--- src/rtl/mat_op_sequencer.sv ---
// Operand sequencer / result collector driving a 3x3 MAC-array multiplier (clear, 3 load cycles, 9 unloads).
// Latency: start to done is 15 cycles; rd_data follows rd_addr by 1 cycle. No backpressure: start is ignored while a run is active.
// Optional MATSEQ_CLR_BUF_EN: zero the result buffer at the end of the CLEAR cycle.
module mat_op_sequencer #(
    parameter int DATA_W = 4,
    parameter int RES_W  = 10
) (
    input  logic              clk,
    input  logic              rst_n,
    input  logic              wr_en,
    input  logic              wr_sel,
    input  logic [3:0]        wr_addr,
    input  logic [DATA_W-1:0] wr_data,
    input  logic              start,
    output logic              busy,
    output logic              done,
    output logic [DATA_W-1:0] data_w1,
    output logic [DATA_W-1:0] data_w2,
    output logic [DATA_W-1:0] data_w3,
    output logic [DATA_W-1:0] data_x1,
    output logic [DATA_W-1:0] data_x2,
    output logic [DATA_W-1:0] data_x3,
    output logic              clear,
    output logic              load,
    output logic              unload_res,
    input  logic [RES_W-1:0]  res_in,
    input  logic [3:0]        rd_addr,
    output logic [RES_W-1:0]  rd_data
);

    typedef enum logic [2:0] {
        S_IDLE, S_CLEAR, S_LOAD, S_UNLOAD, S_TAIL, S_FIN
    } state_t;

    state_t            state, state_nxt;
    logic [3:0]        cnt, cnt_nxt;
    logic [DATA_W-1:0] w_mem [9];
    logic [DATA_W-1:0] x_mem [9];
    logic [RES_W-1:0]  c_mem [9];
    logic              cap_vld;
    logic [3:0]        cap_idx;

    logic              busy_nxt, done_nxt, clear_nxt, load_nxt, unload_nxt;
    logic [DATA_W-1:0] w_op_nxt [3];
    logic [DATA_W-1:0] x_op_nxt [3];
    logic [3:0]        k_idx, x_base;

    always_ff @(posedge clk or negedge rst_n) begin
        if (!rst_n) begin
            state <= S_IDLE;
            cnt   <= '0;
        end else begin
            state <= state_nxt;
            cnt   <= cnt_nxt;
        end
    end

    always_comb begin
        state_nxt = state;
        cnt_nxt   = cnt;
        unique case (state)
            S_IDLE:   if (start) state_nxt = S_CLEAR;
            S_CLEAR: begin
                state_nxt = S_LOAD;
                cnt_nxt   = '0;
            end
            S_LOAD: begin
                if (cnt == 4'd2) begin
                    state_nxt = S_UNLOAD;
                    cnt_nxt   = '0;
                end else begin
                    cnt_nxt = cnt + 4'd1;
                end
            end
            S_UNLOAD: begin
                if (cnt == 4'd8) begin
                    state_nxt = S_TAIL;
                    cnt_nxt   = '0;
                end else begin
                    cnt_nxt = cnt + 4'd1;
                end
            end
            S_TAIL:   state_nxt = S_FIN;
            S_FIN:    state_nxt = S_IDLE;
            default:  state_nxt = S_IDLE;
        endcase
    end

    // Outputs are decoded from the next state so they can be registered without extra latency.
    always_comb begin
        busy_nxt   = (state_nxt == S_CLEAR) || (state_nxt == S_LOAD) ||
                     (state_nxt == S_UNLOAD) || (state_nxt == S_TAIL);
        done_nxt   = (state_nxt == S_FIN);
        clear_nxt  = (state_nxt == S_CLEAR);
        load_nxt   = (state_nxt == S_LOAD);
        unload_nxt = (state_nxt == S_UNLOAD);
        k_idx      = {2'b00, cnt_nxt[1:0]};
        x_base     = k_idx * 4'd3;
        for (int i = 0; i < 3; i++) begin
            w_op_nxt[i] = '0;
            x_op_nxt[i] = '0;
        end
        if (load_nxt) begin
            w_op_nxt[0] = w_mem[k_idx];
            w_op_nxt[1] = w_mem[k_idx + 4'd3];
            w_op_nxt[2] = w_mem[k_idx + 4'd6];
            x_op_nxt[0] = x_mem[x_base];
            x_op_nxt[1] = x_mem[x_base + 4'd1];
            x_op_nxt[2] = x_mem[x_base + 4'd2];
        end
    end

    always_ff @(posedge clk or negedge rst_n) begin
        if (!rst_n) begin
            busy       <= 1'b0;
            done       <= 1'b0;
            clear      <= 1'b0;
            load       <= 1'b0;
            unload_res <= 1'b0;
            data_w1    <= '0;
            data_w2    <= '0;
            data_w3    <= '0;
            data_x1    <= '0;
            data_x2    <= '0;
            data_x3    <= '0;
        end else begin
            busy       <= busy_nxt;
            done       <= done_nxt;
            clear      <= clear_nxt;
            load       <= load_nxt;
            unload_res <= unload_nxt;
            data_w1    <= w_op_nxt[0];
            data_w2    <= w_op_nxt[1];
            data_w3    <= w_op_nxt[2];
            data_x1    <= x_op_nxt[0];
            data_x2    <= x_op_nxt[1];
            data_x3    <= x_op_nxt[2];
        end
    end

    always_ff @(posedge clk or negedge rst_n) begin
        if (!rst_n) begin
            for (int i = 0; i < 9; i++) begin
                w_mem[i] <= '0;
                x_mem[i] <= '0;
            end
        end else if (wr_en && (state == S_IDLE) && (wr_addr <= 4'd8)) begin
            if (wr_sel) x_mem[wr_addr] <= wr_data;
            else        w_mem[wr_addr] <= wr_data;
        end
    end

    // The multiplier presents each result one cycle after its unload strobe.
    always_ff @(posedge clk or negedge rst_n) begin
        if (!rst_n) begin
            cap_vld <= 1'b0;
            cap_idx <= '0;
            for (int i = 0; i < 9; i++) c_mem[i] <= '0;
        end else begin
            cap_vld <= unload_res;
            if (state == S_CLEAR)  cap_idx <= '0;
            else if (cap_vld)      cap_idx <= cap_idx + 4'd1;
`ifdef MATSEQ_CLR_BUF_EN
            if (state == S_CLEAR) begin
                for (int i = 0; i < 9; i++) c_mem[i] <= '0;
            end
`endif
            if (cap_vld && (cap_idx <= 4'd8)) c_mem[cap_idx] <= res_in;
        end
    end

    always_ff @(posedge clk or negedge rst_n) begin
        if (!rst_n)                rd_data <= '0;
        else if (rd_addr <= 4'd8)  rd_data <= c_mem[rd_addr];
        else                       rd_data <= '0;
    end

endmodule

--- config.mk ---
export PLATFORM = asap7
export DESIGN_NAME = mat_op_sequencer
export DESIGN_NICKNAME = d
export VERILOG_FILES = /design/src/rtl/mat_op_sequencer.sv
export SDC_FILE = /design/constraint.sdc
export NUM_CORES = 1
export LEC_CHECK = 0
export ABC_AREA = 1
export BUFFER_PORTS_ARGS = -buffer_cell BUFx2_ASAP7_75t_R
export CORE_MARGIN = 3
export CORE_UTILIZATION = 30
export CORNER = WC
export DETAILED_ROUTE_END_ITERATION = 8
export GPL_TIMING_DRIVEN = 0
export PLACE_DENSITY = 0.49
export SYNTH_ARGS = -nofsm -noshare
export SYNTH_HDL_FRONTEND = slang
export SYNTH_SLANG_ARGS = --single-unit
--- constraint.sdc ---
# times in ps, capacitances in fF
create_clock -name clk -period 585 [get_ports clk]
set_clock_uncertainty 10 [all_clocks]
set_input_delay 29.25 -clock clk [delete_from_list [all_inputs] [get_ports clk]]
set_output_delay 29.25 -clock clk [all_outputs]
set_load 2 [all_outputs]
==> impl_metrics.csv, run 1 <==
group,metric,value,unit
pwr,leakagePower,1670,nW
yosys,yosysTopAreaCellShare,51.0,%
floorplan,core,521,µm²
global_routing,grt_pass1_vias,9246,
yosys,syn_area_per_cell,0.149,µm²
clock_network,htree_levels,1,
run,maxCapViolCount,0,
yosys,syn_area,158,µm²
timing,finalHoldViolCount,0,
drt,wl_m4,266,µm
pwr,p_switching,0.614,mW
pwr,power.internal,0.973,mW
timing,timing.fmax,1920,MHz
floorplan,ios,66,
timing,relSlewSlack,54.1,%
yosys,ys_seq_area_share,51.0,%
clock_network,clk_pin_slew,21,ps
yosys,post-synth-top-count-cell,"DFFASRHQNx1",
timing,rsz0062_at_grt,"false",
yosys,synthDistinctLibCells,31,
pwr,sequentialPowerShare,36.8,%
clock_network,cts_buffers,15,
timing,tightest_slew,147,ps
critical_path,crit_path_end_kind,"flip-flop",
floorplan,die_area,840,µm²
final_layout,area_delta_synth_final,17.9,%
pwr,ir_worst_vdd,2.56,mV
drt,drtIter0Drc,193,
yosys,ys.flop_type,"DFFASRHQNx1",
drt,wl_per_cell,2.32,µm
drt,via_per_inst,6.53,
floorplan,fp.dieW,29.0,µm
pwr,p_comb_share,46.0,%
critical_path,required,651,ps
floorplan,initial_core_util,30.4,%
timing,tns,0,ps
timing,setup_viol,0,
clock_network,cts_max_path_buffers,3,
critical_path,arrival,588,ps
drt,antenna_left,0,
place,placedCellCount,1494,
timing,min_period,521,ps
pwr,p_per_area,8510,mW/mm²
clock_network,root_buffer,"BUFx8",
clock_network,cts_tree,"built",
outcome,outcome,"finished clean",
drt,drc,0,
critical_path,critPathLaunchType,"flip-flop",
final_layout,drive_gt1_share,21.6,%
timing,drv_slew,0,
critical_path,path_class,"reg -> reg",
floorplan,rows,84,
drt,dr.pass1.iters,3,
timing,period_share,89.1,%
clock_network,cts_sinks,213,
yosys,async_reset_ff_share,100,%
floorplan,chipHeight,29.0,µm
drt,wl,3630,µm
final_layout,fin_cells,1564,
place,routabilityCongestion,0.545,
drt,wl_m3,1790,µm
final_layout,fin_nets,1415,
timing,timing.hold.ws,12.1,ps
clock_network,clk_latency,116,ps
yosys,synthTopCellsByArea,"DFFASRHQNx1 51%, AO21x1 8.0%, NAND2x1 7.2%",
drt,m2Wirelength,1510,µm
yosys,yosys_register_bits,213,
pwr,switching_share,38.7,%
place,port_buffers,51,
yosys,ys_warn_count,1,
drt,vias,10200,
place,place.detailed.hpwl,2590,µm
pwr,pwr-share-clk,17.1,%
global_routing,overflow,0,
final_layout,diodes,0,
hold_path,min_path_type,"in -> async",
yosys,synth_cells,1060,
final_layout,final_core_util,35.9,%
yosys,synth_common_cells,"213 x DFFASRHQNx1, 144 x AO21x1, 130 x NAND2x1",
global_routing,grt_first_pass_wirelength,5480,µm
global_routing,gr-usage-all-layers,5.15,%
critical_path,r2r_cells,8,
global_routing,grt_max_degree,60,
yosys,yosysTopAreaCell,"DFFASRHQNx1",
critical_path,path_max_fanout,10,
-- sequential cells by signal, indices dropped and copies added (netlist names), 4 cells and up --
signal   count
data_x3      4
data_w3      4
cap_idx      4
data_w2      4
w_mem       36
data_w1      4
c_mem       90
data_x1      4
x_mem       36
data_x2      4
rd_data     10
cnt          4
-- critical path, cell delays in order, from the launching register on --
cell         delay, ps
DFFASRHQNx1        114
BUFx3               47
INVx2               20
AND3x1              54
NOR2x1              31
NAND2x2             31
NAND3x2             52
BUFx3               75
AOI21x1             37
-- repair_timing --
item / 4_1_cts / 5_1_grt
setup buffers: 0 / 4
endpoints found under the hold margin: 228 / 0
hold buffers: 41 / 0
setup endpoints to repair: 0 / 2
-- placed cells by master, fill, tap and decap left out, drive strengths merged --
cell       Yosys  layout
AND2          20      20
AND3          22      22
AO21         144     144
AO32           1       1
AOI21         32      32
BUF           66     187
DFFASRHQN    213     213
INV           89      92
NAND2        140     140
NAND3          6       6
NOR2         144     144
OA21          49      49
OA211          1       1
OAI21         91      91
OAI22         10      10
OR3           26      26
OR4            1       1
TIEHI          1     213
XNOR2          3       3
XOR2           1       1
-- logic make-up (layout without fill, tap and decap cells) --
logic type	count (synthesis)	count (layout)	share of synthesized area (%)
compound gates	328	328	21.2
xor+xnor	4	4	0.405
buf+inv	155	279	5.93
flops	213	213	51.0
other cells	1	213	0.0276
simple gates	359	359	21.4
-- layout make-up --
type	count	area, µm²
fillers	2542	334
flip-flops and latches	213	80.7
multi-input cells	691	68.2
tie cells	213	9.32
repair buffers	99	8.53
clock buffers	22	5.42
plain buffers	66	5.42
well taps	168	4.90
inverters	89	3.97
clock inverters	3	0.248
-- final timing paths --
kind                                      startpoint                     to  slack (ps)
worst max-delay path              state[0]$_DFF_PN0_   data_w3[1]$_DFF_PN0_          64
worst min-delay path                           rst_n   rd_data[1]$_DFF_PN0_          12
worst max register to register    state[0]$_DFF_PN0_   data_w3[1]$_DFF_PN0_          64
worst min register to register  unload_res$_DFF_PN0_      cap_vld$_DFF_PN0_          64
max in group asynchronous                      rst_n  w_mem[33]$_DFFE_PN0P_         337
min in group clk                           res_in[9]  c_mem[19]$_DFFE_PN0P_          13
-- metal layers --
metal	vias to the layer above	track usage, %	share of wire [%]
M1	3869	-	-
M4	47	1.52	7.3
M5	0	0.577	1.6
M6	0	0	0
M7	-	0	0
M3	346	10.5	49
M2	5947	12.3	42
-- stage by stage --
stage | worst slack, ps | power, mW | cell area (µm²)
4_1_cts | 20.8 | 1.60 | 186
6_report | 63.8 | 1.59 | 187
2_1_floorplan | 83.3 | 1.19 | 168
3_5_place_dp | 29.1 | 1.33 | 178
3_3_place_gp | -182 | 1.33 | 176
5_1_grt | 39.7 | 1.66 | 187
-- power groups by stage --
stage          Clock, mW  Combinational, mW  Sequential (mW)
3_3_place_gp           0              0.728            0.598
4_1_cts            0.278              0.739            0.588
5_1_grt            0.288              0.780            0.594
6_report           0.272              0.731            0.586
3_5_place_dp           0              0.733            0.593
2_1_floorplan          0              0.606            0.582
No activity file was read; power rests on OpenSTA's default activity.
==> inputs of run 2 (changes only) <==
- REMOVE_ABC_BUFFERS: unset -> 1
==> impl_metrics.csv, run 2 (synthesis gave the netlist of run 1 again) <==
group,metric,value,unit
floorplan,core,521,µm²
floorplan,chipHeight,29.0,µm
pwr,p_per_area,8620,mW/mm²
timing,relSlewSlack,6.22,%
global_routing,grt_first_pass_wirelength,5310,µm
critical_path,critPathSlowestCell,"DFFASRHQNx1",
final_layout,final_area,187,µm²
clock_network,clk_latency,116,ps
pwr,ir_worst_vdd,3.41,mV
final_layout,drive_gt1_share,20.7,%
clock_network,cts_buffers,15,
pwr,p_comb_share,46.8,%
timing,timing.hold.ws,3.03,ps
timing,drv_slew,0,
final_layout,largest_reg_flops,90,
timing,min_period,547,ps
pwr,power,1.61,mW
final_layout,final_cell_mix,"213 x DFFASRHQNx1, 213 x TIEHIx1, 144 x AO21x1, 130 x NAND2x1, 122 x NOR2x1",
final_layout,fin_nets,1398,
critical_path,required,650,ps
critical_path,crit_path_cell_trace,"INVx1, NAND2x2, NOR2x2, AND2x2, OAI21x1, BUFx6f, NAND2x2, INVx2, NAND2x1, AOI21x1",
hold_path,hp-start,"rd_addr[3]",
global_routing,overflow,0,
clock_network,cts_max_path_buffers,3,
floorplan,fp.dieW,29.0,µm
global_routing,grt_pass1_vias,9207,
critical_path,crit_top_cell,"NAND2x2",
final_layout,largest-register,"c_mem",
place,place_area,175,µm²
critical_path,critPathLaunchType,"flip-flop",
hold_path,hold_end,"rd_data[7]$_DFF_PN0_",
drt,vias,10100,
floorplan,die_area,840,µm²
clock_network,cts_sinks,213,
pwr,pwr-share-clk,16.9,%
clock_network,htree_levels,1,
floorplan,initial_core_util,30.4,%
critical_path,crit_path_end_kind,"flip-flop",
pwr,p_switching,0.607,mW
pwr,switching_share,37.7,%
global_routing,gr-usage-all-layers,4.95,%
drt,drc,0,
drt,drtIter0Drc,177,
run,maxCapViolCount,0,
final_layout,largest_registers,"c_mem: 90 flops, w_mem: 36 flops, x_mem: 36 flops",
drt,antenna_left,0,
timing,rsz0062_at_grt,"false",
drt,via_per_inst,6.52,
drt,dr.pass1.iters,4,
critical_path,arrival,612,ps
drt,wl,3450,µm
critical_path,r2r_cells,10,
final_layout,nFillCells,2559,
pwr,power.internal,1.00,mW
critical_path,slowest_delay,106,ps
final_layout,diodes,0,
place,port_buffers,65,
hold_path,min_path_type,"in -> reg",
pwr,sequentialPowerShare,36.3,%
place,routabilityCongestion,0.533,
place,dp_slack,-86.9,ps
final_layout,area_delta_synth_final,18.2,%
critical_path,crit-reg2reg-launch,"state[1]$_DFF_PN0_",
drt,wl_per_cell,2.23,µm
clock_network,clk_pin_slew,23,ps
critical_path,path_class,"reg -> reg",
critical_path,r2r-end,"data_w3[1]$_DFF_PN0_",
clock_network,cts_tree,"built",
timing,setup_viol,0,
floorplan,rows,84,
clock_network,root_buffer,"BUFx8",
timing,fin_ws,38.0,ps
timing,finalHoldViolCount,0,
pwr,leakagePower,1710,nW
critical_path,ff2ff_setup_slack,38,ps
timing,period_share,93.5,%
global_routing,grt_max_degree,65,
floorplan,ios,66,
final_layout,final_core_util,36.0,%
timing,tightest_slew,300,ps
timing,timing.fmax,1830,MHz
critical_path,path_max_fanout,12,
hold_path,hold_depth,4,
outcome,outcome,"finished clean",
place,place.detailed.hpwl,2270,µm
==> run 2: cell types whose count changed in the layout (fill, tap and decap cells not counted), sizes merged <==
cell | previous run | this run
INV | 92 | 90
BUF | 187 | 171
==> run 2: routing by layer <==
layer  wire (µm)  GRT usage (%)  vias up
M7             0              0        -
M6             0              0        0
M5            51          0.530        0
M4           247           1.47       55
M3          1760           10.7      299
M2          1390           11.2     5897
M1             -              -     3834
==> run 2: timing repair <==
action / in CTS / in global routing
hold endpoints to repair: 212 / 0
setup endpoints to repair: 23 / 9
pin swaps: 1 / 3
setup buffers: 14 / 5
hold buffers: 36 / 0
==> run 2: worst max path at each step <==
stage	slack (ps)	cells past startpoint	from	end
after floorplan	-82	8	state[2]$_DFF_PN0_	data_w3[0]$_DFF_PN0_
after global placement	-216	9	state[0]$_DFF_PN0_	data_w3[1]$_DFF_PN0_
after detailed placement	-87	8	state[0]$_DFF_PN0_	data_w3[0]$_DFF_PN0_
after CTS	2	11	state[1]$_DFF_PN0_	data_w3[0]$_DFF_PN0_
after global routing	5	9	state[1]$_DFF_PN0_	data_x1[3]$_DFF_PN0_
final	38	10	state[1]$_DFF_PN0_	data_w3[1]$_DFF_PN0_
==> run 2: metrics by stage <==
stage	std cells	setup TNS, ps
2_1_floorplan	1206	-1017
3_3_place_gp	1439	-39485
3_5_place_dp	1453	-1562
4_1_cts	1527	0
5_1_grt	1546	0
6_report	1546	0
==> run 2: power by group through the flow <==
stage	sequential, mW	combinational (mW)	clock, mW
after detailed placement	0.594	0.727	0
final	0.585	0.755	0.272
after floorplan	0.584	0.572	0
after CTS	0.586	0.757	0.279
after global routing	0.593	0.805	0.288
after global placement	0.598	0.703	0
==> run 2: layout make-up <==
cell class	instances	area, µm²	share of cell area [%]
sequential	213	80.7	43.1
clock inverter	1	0.0875	0.0467
tie	213	9.32	4.98
inverter	89	3.99	2.13
tap	168	4.90	2.62
timing repair buffer	148	14.3	7.66
clock buffer	23	5.55	2.97
multi-input combinational	691	68.2	36.4
==> run 2: worst max-delay path, delay by kind of cell, from the launching register on <==
kind	cells	cell delay, ps
AOI/OAI and AO/OA	2	74
buffers and inverters	3	133
DFF	1	106
and+or+nand+nor	5	180
